### src/rtl/forex_result_reader_if.sv
// rtl/forex_result_reader_if.sv - host register bus and container path stream bundle
//
// Groups the two traffic paths of the result reader:
//   host side : chipselect, read, write, address[2:0] in; readdata[31:0] out
//   path side : in_valid, in_node[NODE_W], in_last, in_weight[WEIGHT_W] in; in_ready out
// The master modport drives requests and beats. The slave modport is the reader.

interface forex_result_reader_if #(
    parameter int NODE_W   = 6,
    parameter int WEIGHT_W = 32
) ();
    logic                chipselect;
    logic                read;
    logic                write;
    logic [2:0]          address;
    logic [31:0]         readdata;

    logic                in_valid;
    logic [NODE_W-1:0]   in_node;
    logic                in_last;
    logic [WEIGHT_W-1:0] in_weight;
    logic                in_ready;

    modport master (
        output chipselect, read, write, address,
        output in_valid, in_node, in_last, in_weight,
        input  readdata, in_ready
    );

    modport slave (
        input  chipselect, read, write, address,
        input  in_valid, in_node, in_last, in_weight,
        output readdata, in_ready
    );
endinterface

### src/rtl/forex_result_reader.sv
// rtl/forex_result_reader.sv - buffers a detected negative cycle and returns it to the host
//
// Collects the path of the negative cycle detected by the container, one node
// per beat, into a FIFO. It then lets the host poll status and pop the nodes
// back in arrival order. It also keeps the total cycle weight and flags
// truncation when the path is longer than the buffer.
//
// Ports:
//   clk   : system clock
//   reset : synchronous, active-high reset
//   bus   : slave side of the register bus and the path stream.
//           readdata has a read latency of 1. in_ready is combinational.
// Register map (32-bit):
//   0 STATUS : {16'b0, count[7:0], 4'b0, collecting, empty, overflow, done}
//   1 POP    : head node (zero-extended) in DONE with count>0, else 32'hFFFF_FFFF
//   2 WEIGHT : cycle weight, sign-extended
//   3        : write = clear, read = 0
//   4..7     : read 0

module forex_result_reader #(
    parameter int NODE_W   = 6,
    parameter int WEIGHT_W = 32,
    parameter int DEPTH    = 64
) (
    input  logic                   clk,
    input  logic                   reset,
    forex_result_reader_if.slave   bus
);
    localparam int AW = (DEPTH > 1) ? $clog2(DEPTH) : 1;

    typedef enum logic [1:0] {
        ST_EMPTY = 2'd0,
        ST_FILL  = 2'd1,
        ST_DONE  = 2'd2
    } state_t;

    state_t              state;
    state_t              state_next;
    logic                ready_int;

    logic [NODE_W-1:0]   mem [DEPTH];
    logic [AW-1:0]       rd_ptr;
    logic [AW-1:0]       wr_ptr;
    logic [7:0]          count;
    logic                overflow;
    logic [WEIGHT_W-1:0] weight_reg;
    logic [31:0]         readdata_q;

    logic                clear;
    logic                accept;
    logic                store;
    logic                drop;
    logic                pop_ok;
    logic                pop;
    logic [31:0]         weight_ext;
    logic [31:0]         rd_mux;

    // Clear wins over any beat or pop presented in the same cycle.
    assign clear  = bus.chipselect && bus.write && (bus.address == 3'd3);
    assign accept = bus.in_valid && ready_int;
    assign store  = accept && !clear && (count < 8'(DEPTH));
    // A full buffer still consumes beats so the container can finish the
    // cycle. The tail is lost and the loss is flagged.
    assign drop   = accept && !clear && (count == 8'(DEPTH));
    assign pop_ok = (state == ST_DONE) && (count != 8'd0);
    assign pop    = bus.chipselect && bus.read && (bus.address == 3'd1)
                    && pop_ok && !clear;

    assign weight_ext   = 32'($signed(weight_reg));
    assign bus.in_ready = ready_int;
    assign bus.readdata = readdata_q;

    always_ff @(posedge clk) begin
        if (reset) begin
            state <= ST_EMPTY;
        end else begin
            state <= state_next;
        end
    end

    always_comb begin
        state_next = state;
        ready_int  = 1'b0;
        case (state)
            ST_EMPTY: begin
                ready_int = 1'b1;
                if (bus.in_valid) begin
                    state_next = bus.in_last ? ST_DONE : ST_FILL;
                end
            end
            ST_FILL: begin
                ready_int = 1'b1;
                if (bus.in_valid && bus.in_last) begin
                    state_next = ST_DONE;
                end
            end
            ST_DONE: begin
                // Stays here after the drain so the host can still see done.
                state_next = ST_DONE;
            end
            default: begin
                state_next = ST_EMPTY;
            end
        endcase
        if (clear) begin
            state_next = ST_EMPTY;
        end
        if (reset) begin
            ready_int = 1'b0;
        end
    end

    always_ff @(posedge clk) begin
        if (reset) begin
            rd_ptr     <= '0;
            wr_ptr     <= '0;
            count      <= 8'd0;
            overflow   <= 1'b0;
            weight_reg <= '0;
            readdata_q <= 32'd0;
        end else begin
            if (clear) begin
                // weight_reg survives a clear on purpose. Only reset drops it.
                rd_ptr   <= '0;
                wr_ptr   <= '0;
                count    <= 8'd0;
                overflow <= 1'b0;
            end else begin
                if (store) begin
                    wr_ptr <= wr_ptr + AW'(1);
                    count  <= count + 8'd1;
                end
                if (drop) begin
                    overflow <= 1'b1;
                end
                if (accept && bus.in_last) begin
                    weight_reg <= bus.in_weight;
                end
                // Stores and pops are mutually exclusive by state.
                if (pop) begin
                    rd_ptr <= rd_ptr + AW'(1);
                    count  <= count - 8'd1;
                end
            end
            if (bus.chipselect && bus.read) begin
                readdata_q <= rd_mux;
            end
        end
    end

    always_ff @(posedge clk) begin
        if (store && !reset) begin
            mem[wr_ptr] <= bus.in_node;
        end
    end

    always_comb begin
        rd_mux = 32'd0;
        case (bus.address)
            3'd0: rd_mux = {16'd0, count, 4'd0, (state == ST_FILL),
                            (count == 8'd0), overflow, (state == ST_DONE)};
            3'd1: rd_mux = pop_ok ? 32'(mem[rd_ptr]) : 32'hFFFF_FFFF;
            3'd2: rd_mux = weight_ext;
            default: rd_mux = 32'd0;
        endcase
    end
endmodule

### src/flat_wrapper.sv
// flat-port wrapper written by rule: the top's interface ports become plain ports
module forex_result_reader_flat 
#(
    parameter int NODE_W   = 6,
    parameter int WEIGHT_W = 32,
    parameter int DEPTH    = 64
)
  (clk, reset, bus_chipselect, bus_read, bus_write, bus_address, bus_in_valid, bus_in_node, bus_in_last, bus_in_weight, bus_readdata, bus_in_ready);
  forex_result_reader_if #(.NODE_W(NODE_W), .WEIGHT_W(WEIGHT_W)) bus_i ();
  input  logic clk;
  input  logic reset;
  input wire logic [$bits(bus_i.chipselect)-1:0] bus_chipselect;
  input wire logic [$bits(bus_i.read)-1:0] bus_read;
  input wire logic [$bits(bus_i.write)-1:0] bus_write;
  input wire logic [$bits(bus_i.address)-1:0] bus_address;
  input wire logic [$bits(bus_i.in_valid)-1:0] bus_in_valid;
  input wire logic [$bits(bus_i.in_node)-1:0] bus_in_node;
  input wire logic [$bits(bus_i.in_last)-1:0] bus_in_last;
  input wire logic [$bits(bus_i.in_weight)-1:0] bus_in_weight;
  output wire logic [$bits(bus_i.readdata)-1:0] bus_readdata;
  output wire logic [$bits(bus_i.in_ready)-1:0] bus_in_ready;
  assign bus_i.chipselect = bus_chipselect;
  assign bus_i.read = bus_read;
  assign bus_i.write = bus_write;
  assign bus_i.address = bus_address;
  assign bus_i.in_valid = bus_in_valid;
  assign bus_i.in_node = bus_in_node;
  assign bus_i.in_last = bus_in_last;
  assign bus_i.in_weight = bus_in_weight;
  assign bus_readdata = bus_i.readdata;
  assign bus_in_ready = bus_i.in_ready;
  forex_result_reader #(.NODE_W(NODE_W), .WEIGHT_W(WEIGHT_W), .DEPTH(DEPTH)) u_core (.clk(clk), .reset(reset), .bus(bus_i));
endmodule
### config.mk
export PLATFORM = asap7
export DESIGN_NAME = forex_result_reader_flat
export DESIGN_NICKNAME = d
export VERILOG_FILES = /design/src/rtl/forex_result_reader_if.sv /design/src/rtl/forex_result_reader.sv /design/src/flat_wrapper.sv
export SDC_FILE = /design/constraint.sdc
export NUM_CORES = 1
export LEC_CHECK = 0
export BUFFER_PORTS_ARGS = -buffer_cell BUFx2_ASAP7_75t_R
export CORE_AREA = 1 1 25.5 25.7
export CORNER = TC
export DETAILED_ROUTE_END_ITERATION = 10
export DIE_AREA = 0 0 26.5 26.7
export GPL_ROUTABILITY_DRIVEN = 0
export PLACE_DENSITY_LB_ADDON = 0.25
export SYNTH_ARGS = -nofsm -noshare
export SYNTH_HDL_FRONTEND = slang
export SYNTH_SLANG_ARGS = --single-unit
### constraint.sdc
# times in ps, capacitances in fF
create_clock -name clk -period 500 [get_ports clk]
set_input_delay 50 -clock clk [delete_from_list [all_inputs] [get_ports clk]]
set_output_delay 50 -clock clk [all_outputs]
set_load 0.5 [all_outputs]
==> impl_metrics.csv, run 1 <==
group,metric,value,unit
setup_path,critPathCaptureType,"flip-flop",
yosys,synth.avg_cell_area,0.132,um^2
clock_tree,root_buffer,"BUFx8",
power,power_leakage,343,nW
drt,ant_nets,0,
setup_path,worst-path-max-fanout,8,
clock_tree,tritoncts,"done",
yosys,seq_area_frac_synth,42.6,%
drt,num_vias,21800,
outcome,status,"finished clean",
clock_tree,htree_num_levels,1,
drt,vias_per_cell,8.12,
timing,fin_crit,420,ps
placed_design,dp.cells,2567,
clock_tree,cts-resized-gates,0,
clock_tree,clk_latency,100,ps
placed_design,place_hpwl,4.37,mm
final_layout,n_antenna_cell,0,
drt,firstDrtPassIters,4,
timing,worst_pin_slew,253,ps
timing,grt_setup_unrepaired,"no",
power,power,2.20,mW
timing,hold_viol,0,
power,power_frac_comb,6.6,%
floorplanning,ios,81,
yosys,synth_largest_area_cell,"DFFHQNx1",
timing,setup_viol_count_final,0,
timing,finalClockSkew,12.2,ps
final_layout,area_delta_synth_final,3.94,%
timing,slew_headroom,20.9,%
clock_tree,hold_buffers,68,
yosys,synth_cell_types,45,
floorplanning,die_h,26.7,um
global_route,grt_pass1_vias,19600,
global_route,globalRouteOverflowTotal,0,
power,seqPwrFrac,54.0,%
yosys,syn_nets,2530,
clock_tree,cts_setup_buffers,0,
setup_path,required,585,ps
yosys,async_flop_share,0,%
timing,finalSetupTns,0,ps
final_layout,multiInputGateArea,162,um^2
power,p_clk_share,39.4,%
power,swShare,21.9,%
floorplanning,core,601,um^2
clock_tree,clkTransAtPathRegs,17,ps
power,ir_drop,2.81,mV
floorplanning,die_w,26.5,um
drt,wl_per_cell,2.55,um
yosys,yosys.area.top_type_share,42.6,%
yosys,synth_cells,2481,
yosys,yosys_warnings,1,
placed_design,place_ws,87.6,ps
final_layout,finalNonFillerCells,2680,
worst_hold_path,hold_class,"input pin to flip-flop",
power,p_per_area,6490,mW/mm^2
timing,timing.fmax,2380,MHz
floorplanning,start_util,54.3,%
setup_path,critPathKind,"flip-flop to flip-flop",
final_layout,layout-drive-gt1-share,29.9,%
floorplanning,dieArea,708,um^2
yosys,syn_area,326,um^2
global_route,grt_usage,11.3,%
drt,drc,0,
setup_path,cp.arrival,505,ps
power,switchingPower,0.483,mW
global_route,grt_max_degree,117,
power,power.internal,1.72,mW
placed_design,place.port_buffers,80,
yosys,synth_ff_type,"DFFHQNx1",
final_layout,nNetsFinal,2530,
final_layout,n_fill_cell,2971,
yosys,ys_ff_latch,477,
clock_tree,cts.sinks,477,
timing,slew_viol_final,0,
setup_path,worstSetupStartpointType,"flip-flop",
drt,wl,6.83,mm
yosys,synthTopCellsByArea,"DFFHQNx1 43%, AO21x1 10%, NOR2x1 7.1%",
final_layout,seq_area,139,um^2
floorplanning,rows,91,
clock_tree,clock_path_buffers,3,
global_route,grt_pass1_wl,10.5,mm
timing,post-route-period-util,83.9,%
job,maxCapViolCount,0,
clock_tree,numCtsBuffers,26,
timing,layout_setup_ws,80.4,ps
drt,drtIter0Drc,592,
## cell families (layout without fill, tap and decap cells)
family / count (synthesis) / in the layout / share of synthesized area, %
and+or+nand+nor: 814 / 814 / 22.4
xor gates and xnor gates: 9 / 9 / 0.447
DFF: 477 / 477 / 42.6
AOI/OAI and AO/OA: 813 / 813 / 26.6
buffers and inverters: 367 / 384 / 7.85
adders and majority gates: 1 / 1 / 0.0626
## placed cells by master (no fill, tap or decap), types with 42 or more instances in the layout
cell	instances
OR2x2	64
OA211x2	168
NOR2x1	266
OAI21x1	42
INVx1	151
DFFHQNx1	475
OA21x2	115
AO21x1	376
BUFx2	151
AND2x2	110
AND3x1	55
NAND2x1	240
## power groups by stage
stage	Combinational [mW]	Sequential [mW]	Clock [mW]
floorplan	0.112	1.23	0
global placement	0.135	1.23	0
detailed placement	0.136	1.23	0
CTS	0.146	1.19	0.872
global route	0.153	1.19	0.903
finish	0.146	1.19	0.867
## synth_stat cells, types with 11 or more instances
cell type and number:
AND2x2 110, AND3x1 55, AO21x1 376, AO221x1 25, AOI211x1 36, BUFx2 126, BUFx3 50, BUFx6f 31
DFFHQNx1 477, INVx1 152, NAND2x1 240, NOR2x1 266, OA211x2 168, OA21x2 115, OA22x2 11, OAI21x1 42
OR2x2 64, OR3x1 20, OR4x1 28
## stage by stage
step	util [%]	area (um^2)	hold slack, ps
detailed placement	53.7	323	64.5
CTS	56.4	339	9.16
global placement	53.7	323	64.4
floorplan	-	326	60.4
global route	56.4	339	11.2
finish	56.4	339	14.8
## registers in the layout, indices dropped and copies added, names as in the netlist, named ones only
signal	count
u_core.weight_ext	32
u_core.count	8
u_core.wr_ptr	6
u_core.mem	384
u_core.overflow	1
u_core.state	2
u_core.bus.readdata	32
u_core.rd_ptr	6
## layer usage
layer  wire [um]  vias to the layer above  track usage [%]  share of wire [%]
M1             -                     8404                -                  -
M2          2680                    12100             27.5                 39
M3          3390                     1169             23.8                 50
M5           129                        2             1.53                1.9
M4           631                      113             2.06                9.2
M7             0                        -                0                  0
M6             0                        0                0                  0
## path summary, 6_finish.rpt
| path | cells past startpoint | start | end | slack (ps) |
|---|---|---|---|---|
| min reg2reg | 2 | u_core.mem[6][0] | u_core.mem[6][0] | 65 |
| max | 10 | u_core.count[3] | u_core.count[4] | 80 |
| max reg2reg | 10 | u_core.count[3] | u_core.count[4] | 80 |
| min | 4 | bus_in_last | u_core.state[1] | 15 |
## cell type report
class                   instances  area share, %
multi-input cells            1637           47.7
repair buffers                183           4.31
clock buffers                  43           3.35
flip-flops and latches        477           41.0
clock inverters                 2         0.0516
well taps                     182           1.56
inverters                     156           2.05
## critical path, stage by stage (launching register included)
cell      delay, ps
DFFHQNx1         80
AND3x1           49
AND3x1           41
OR3x1            25
INVx1            17
FAx1             44
INVx1            25
OR5x1            42
AO22x1           29
XOR2x2           34
AND2x2           19
No activity file was read; power rests on OpenSTA's default activity.
==> inputs of run 2 (changes only) <==
==> constraint.sdc (replaced) <==
# times in ps, capacitances in fF
create_clock -name clk -period 421 [get_ports clk]
set_input_delay 42.1 -clock clk [delete_from_list [all_inputs] [get_ports clk]]
set_output_delay 42.1 -clock clk [all_outputs]
set_load 0.5 [all_outputs]
==> impl_metrics.csv, run 2 (same netlist as run 1, synthesis figures left out) <==
group,metric,value,unit
outcome,status,"finished clean",
setup_path,critPathCaptureType,"flip-flop",
final_layout,final_common_cell,"DFFHQNx1",
drt,firstDrtPassIters,4,
final_layout,multiInputGateArea,162,um^2
job,maxCapViolCount,0,
setup_path,path_buf_inv,1,
setup_path,cp.arrival,491,ps
timing,hold_viol,0,
timing,fin_crit,400,ps
timing,slew_viol_final,0,
power,ir_drop,4.10,mV
power,power_leakage,346,nW
setup_path,crit_family,"compound AO/OA/AOI/OAI gates",
floorplanning,start_util,54.3,%
timing,worst_pin_slew,185,ps
placed_design,place_hpwl,4.43,mm
clock_tree,htree_num_levels,1,
final_layout,layout-drive-gt1-share,30.4,%
worst_hold_path,hold_class,"input pin to flip-flop",
floorplanning,die_w,26.5,um
placed_design,place.port_buffers,80,
setup_path,worst_path_most_repeated_cell,"OA221x2",
drt,wl,6.90,mm
floorplanning,core,601,um^2
final_layout,final_cell_mix,"475 x DFFHQNx1, 376 x AO21x1, 266 x NOR2x1",
drt,wl_per_cell,2.56,um
final_layout,area_delta_synth_final,4.45,%
global_route,grt_max_degree,97,
drt,drtIter0Drc,565,
drt,ant_nets,0,
floorplanning,dieArea,708,um^2
final_layout,n_fill_cell,2944,
clock_tree,clock_path_buffers,3,
global_route,grt_pass1_vias,19800,
setup_path,crit_chain,"BUFx10, OR2x2, OA211x2, AOI211x1, OA221x2, OR5x1, OA221x2",
setup_path,slowest_stage,"DFFHQNx3",
clock_tree,clk_latency,101,ps
setup_path,worstSetupStartpointType,"flip-flop",
floorplanning,ios,81,
timing,grt_setup_unrepaired,"no",
final_layout,finalNonFillerCells,2698,
timing,setup_viol_count_final,0,
setup_path,slowest_delay,74,ps
drt,vias_per_cell,8.13,
clock_tree,cts.sinks,477,
final_layout,regMostFlops,"u_core.mem",
final_layout,seq_area,139,um^2
setup_path,worst-path-max-fanout,96,
clock_tree,numCtsBuffers,26,
clock_tree,clkTransAtPathRegs,19,ps
timing,finalSetupTns,0,ps
global_route,grt_pass1_wl,10.6,mm
timing,post-route-period-util,95.0,%
clock_tree,root_buffer,"BUFx8",
global_route,grt_usage,11.5,%
final_layout,post-route-util,56.7,%
final_layout,n_antenna_cell,0,
floorplanning,die_h,26.7,um
timing,timing.fmax,2500,MHz
power,power,2.62,mW
final_layout,nNetsFinal,2545,
timing,slew_headroom,42.2,%
setup_path,critPathKind,"flip-flop to flip-flop",
floorplanning,rows,91,
power,p_per_area,7700,mW/mm^2
clock_tree,tritoncts,"done",
setup_path,required,512,ps
timing,finalClockSkew,11.3,ps
drt,drc,0,
final_layout,largest_register_ffs,384,
drt,num_vias,21900,
placed_design,dp.cells,2579,
global_route,globalRouteOverflowTotal,0,
-- run 2: cell types whose count changed in the layout (fill, tap and decap cells not counted), sizes merged --
| cell | delta |
|---|---|
| INV | +5 |
| BUF | +13 |
-- run 2: worst register-to-register path: cells and delay by family, from the launching register on --
| family | cells | stage delay, ps |
|---|---|---|
| buf+inv | 1 | 38 |
| compound gates | 4 | 131 |
| flops | 1 | 74 |
| simple gates | 2 | 150 |
-- run 2: path summary, 6_finish.rpt --
| kind | slack, ps | from | endpoint | depth (start not counted) |
|---|---|---|---|---|
| worst max-delay path | 21 | flip-flop | u_core.bus.readdata[4] | 7 |
| worst min-delay path | 7 | bus_in_weight[14] | u_core.weight_ext[14] | 4 |
| worst max register to register | 21 | flip-flop | u_core.bus.readdata[4] | 7 |
| worst min register to register | 65 | u_core.mem[26][4] | u_core.mem[26][4] | 2 |
-- run 2: area by class of cell --
cell class                      count  share of cell area (%)
Tap cell                          182                    1.56
Sequential cell                   477                    40.8
Inverter                          156                    2.04
Clock buffer                       41                    3.26
Multi-Input combinational cell   1637                    47.4
Timing Repair Buffer              198                    4.72
Clock inverter                      7                   0.180
-- run 2: repair_timing --
| action | 4_1_cts | 5_1_grt |
|---|---|---|
| resized for setup | 0 | 1 |
| endpoints found under the hold margin | 50 | 0 |
| setup buffers | 0 | 0 |
| endpoints found under the setup margin | 0 | 1 |
| hold buffers | 71 | 0 |
-- run 2: power breakdown --
| group | total (mW) | internal [mW] | leakage [nW] | switching (mW) |
|---|---|---|---|---|
| registers | 1.41 | 1.39 | 103 | 0.0217 |
| clock network | 1.04 | 0.563 | 18.0 | 0.475 |
| logic | 0.175 | 0.0874 | 225 | 0.0876 |
-- run 2: per-stage QoR --
stage | hold WS (ps) | setup WS [ps] | cell area (um^2)
floorplan | 52.5 | 18.8 | 326
global placement | 64.8 | 28.6 | 324
detailed placement | 64.4 | 26.3 | 324
CTS | 3.50 | 24.6 | 341
global route | 2.25 | 10.2 | 341
finish | 6.56 | 21.1 | 341
-- run 2: per-layer routing --
metal	GRT usage (%)	vias to the layer above	wire length, um
M7	0.159	-	10
M2	28.7	12100	2820
M3	23.4	1235	3300
M6	0.0877	2	5
M1	-	8436	-
M5	1.84	2	154
M4	1.91	123	614
==> inputs of run 3 (changes only) <==
--- a/config.mk
+++ b/config.mk
@@ -6,12 +6,13 @@
 export NUM_CORES = 1
 export LEC_CHECK = 0
 export BUFFER_PORTS_ARGS = -buffer_cell BUFx2_ASAP7_75t_R
-export CORE_AREA = 1 1 25.5 25.7
+export CORE_AREA = 1.5 1.5 26 26.2
 export CORNER = TC
 export DETAILED_ROUTE_END_ITERATION = 10
-export DIE_AREA = 0 0 26.5 26.7
+export DIE_AREA = 0 0 27.5 27.7
 export GPL_ROUTABILITY_DRIVEN = 0
 export PLACE_DENSITY_LB_ADDON = 0.25
 export SYNTH_ARGS = -nofsm -noshare
 export SYNTH_HDL_FRONTEND = slang
 export SYNTH_SLANG_ARGS = --single-unit
+export TNS_END_PERCENT = 20
==> constraint.sdc (replaced) <==
# times in ps, capacitances in fF
create_clock -name clk -period 421 [get_ports clk]
set_input_delay 21.05 -clock clk [delete_from_list [all_inputs] [get_ports clk]]
set_output_delay 21.05 -clock clk [all_outputs]
set_load 0.5 [all_outputs]
==> impl_metrics.csv, run 3 (same netlist as run 1, synthesis figures left out) <==
group,metric,value,unit
global_route,globalRouteOverflowTotal,0,
global_route,grt_pass1_vias,20000,
drt,firstDrtPassIters,4,
floorplanning,dieArea,762,um^2
timing,worst_pin_slew,218,ps
final_layout,largest_register_ffs,384,
setup_path,slowest_delay,80,ps
power,ir_drop,3.27,mV
timing,whs,3.92,ps
setup_path,worstSetupStartpointType,"flip-flop",
floorplanning,rows,91,
setup_path,cp.arrival,497,ps
floorplanning,die_h,27.7,um
final_layout,post-route-util,57.3,%
setup_path,crit_chain,"BUFx10, OR2x2, OA211x2, AOI211x1, OA33x2, AO32x1, OA31x2",
setup_path,required,508,ps
worst_hold_path,hold_class,"input pin to flip-flop",
power,power_leakage,349,nW
job,maxCapViolCount,0,
final_layout,layout-drive-gt1-share,32.0,%
floorplanning,ios,81,
drt,num_vias,22300,
drt,wl_per_cell,2.55,um
clock_tree,cts.sinks,477,
timing,hold_viol,0,
setup_path,slowest_stage,"DFFHQNx3",
floorplanning,core,601,um^2
clock_tree,htree_num_levels,1,
drt,vias_per_cell,8.07,
clock_tree,cts-resized-gates,0,
timing,grt_setup_unrepaired,"no",
clock_tree,numCtsBuffers,26,
global_route,grt_max_degree,110,
timing,finalSetupTns,0,ps
timing,fin_crit,410,ps
setup_path,r2r-end,"u_core.bus.readdata[3]",
timing,timing.fmax,2440,MHz
clock_tree,root_buffer,"BUFx8",
clock_tree,clock_path_buffers,3,
clock_tree,cts_setup_buffers,0,
placed_design,place_hpwl,4.46,mm
timing,setup_viol_count_final,0,
final_layout,n_antenna_cell,0,
placed_design,place.port_buffers,80,
final_layout,n_fill_cell,2916,
setup_path,crit_path_end,"u_core.bus.readdata[3]",
setup_path,critPathCaptureType,"flip-flop",
final_layout,final_common_cell,"DFFHQNx1",
drt,ant_nets,0,
timing,slew_viol_final,0,
global_route,grt_usage,10.8,%
setup_path,worst-path-max-fanout,109,
setup_path,rr_worst_depth,7,
final_layout,nNetsFinal,2606,
setup_path,reg2reg_slack,11,ps
drt,drc,0,
power,p_per_area,7450,mW/mm^2
final_layout,area_delta_synth_final,5.46,%
clock_tree,clkTransAtPathRegs,18,ps
timing,post-route-period-util,97.3,%
final_layout,regMostFlops,"u_core.mem",
timing,slew_headroom,32.0,%
setup_path,critPathKind,"flip-flop to flip-flop",
final_layout,seq_area,139,um^2
outcome,status,"finished clean",
drt,drtIter0Drc,494,
timing,finalClockSkew,13.0,ps
clock_tree,clk_latency,101,ps
floorplanning,start_util,54.3,%
final_layout,multiInputGateArea,162,um^2
global_route,grt_pass1_wl,10.8,mm
final_layout,final_cell_mix,"475 x DFFHQNx1, 376 x AO21x1, 266 x NOR2x1",
clock_tree,tritoncts,"done",
drt,wl,7.02,mm
floorplanning,die_w,27.5,um
-- run 3: timing repair --
| action | in CTS | in global routing |
|---|---|---|
| hold buffers | 133 | 2 |
| endpoints found under the hold margin | 119 | 2 |
| setup endpoints to repair | 0 | 0 |
-- run 3: worst min-delay path by stage --
stage	slack, ps	cells after the start	start	to
finish	4	5	bus_in_weight[4]	u_core.weight_ext[4]
global route	0.1	5	bus_in_weight[30]	u_core.weight_ext[30]
CTS	0.05	5	bus_in_weight[16]	u_core.weight_ext[16]
detailed placement	57	2	bus_in_weight[7]	u_core.weight_ext[7]
global placement	57	2	bus_in_weight[7]	u_core.weight_ext[7]
floorplan	31	2	reset	u_core.bus.readdata[8]
-- run 3: area by class of cell --
class                           instances  area share [%]
Multi-Input combinational cell       1637            47.0
Clock inverter                          4           0.174
Timing Repair Buffer                  259            5.89
Sequential cell                       477            40.4
Tap cell                              182            1.54
Clock buffer                           43            2.97
Inverter                              156            2.02
-- run 3: where the power goes --
group / switching [mW] / internal (mW)
registers: 0.0222 / 1.39
clock network: 0.465 / 0.502
logic: 0.0913 / 0.0950
-- run 3: worst max-delay path: cells and delay by family, from the launching register on --
kind / cells / cell delay [ps]
AO/OA/AOI/OAI: 5 / 161
buffers and inverters: 1 / 39
flip-flops: 1 / 80
AND/OR/NAND/NOR: 1 / 55
-- run 3: layer usage --
layer  global-route usage (%)  routed length, um
M7                          0                  0
M6                          0                  0
M5                       1.31                124
M4                       1.76                698
M3                       22.3               3420
M2                       26.8               2780
-- run 3: through the flow --
stage,setup slack (ps),cell area [um^2],power [mW],cells
2_1_floorplan,18.8,326,1.59,2481
3_3_place_gp,39.0,323,1.62,2576
3_5_place_dp,38.1,323,1.62,2576
4_1_cts,38.6,344,2.57,2756
5_1_grt,12.0,344,2.61,2758
6_report,11.5,344,2.56,2758
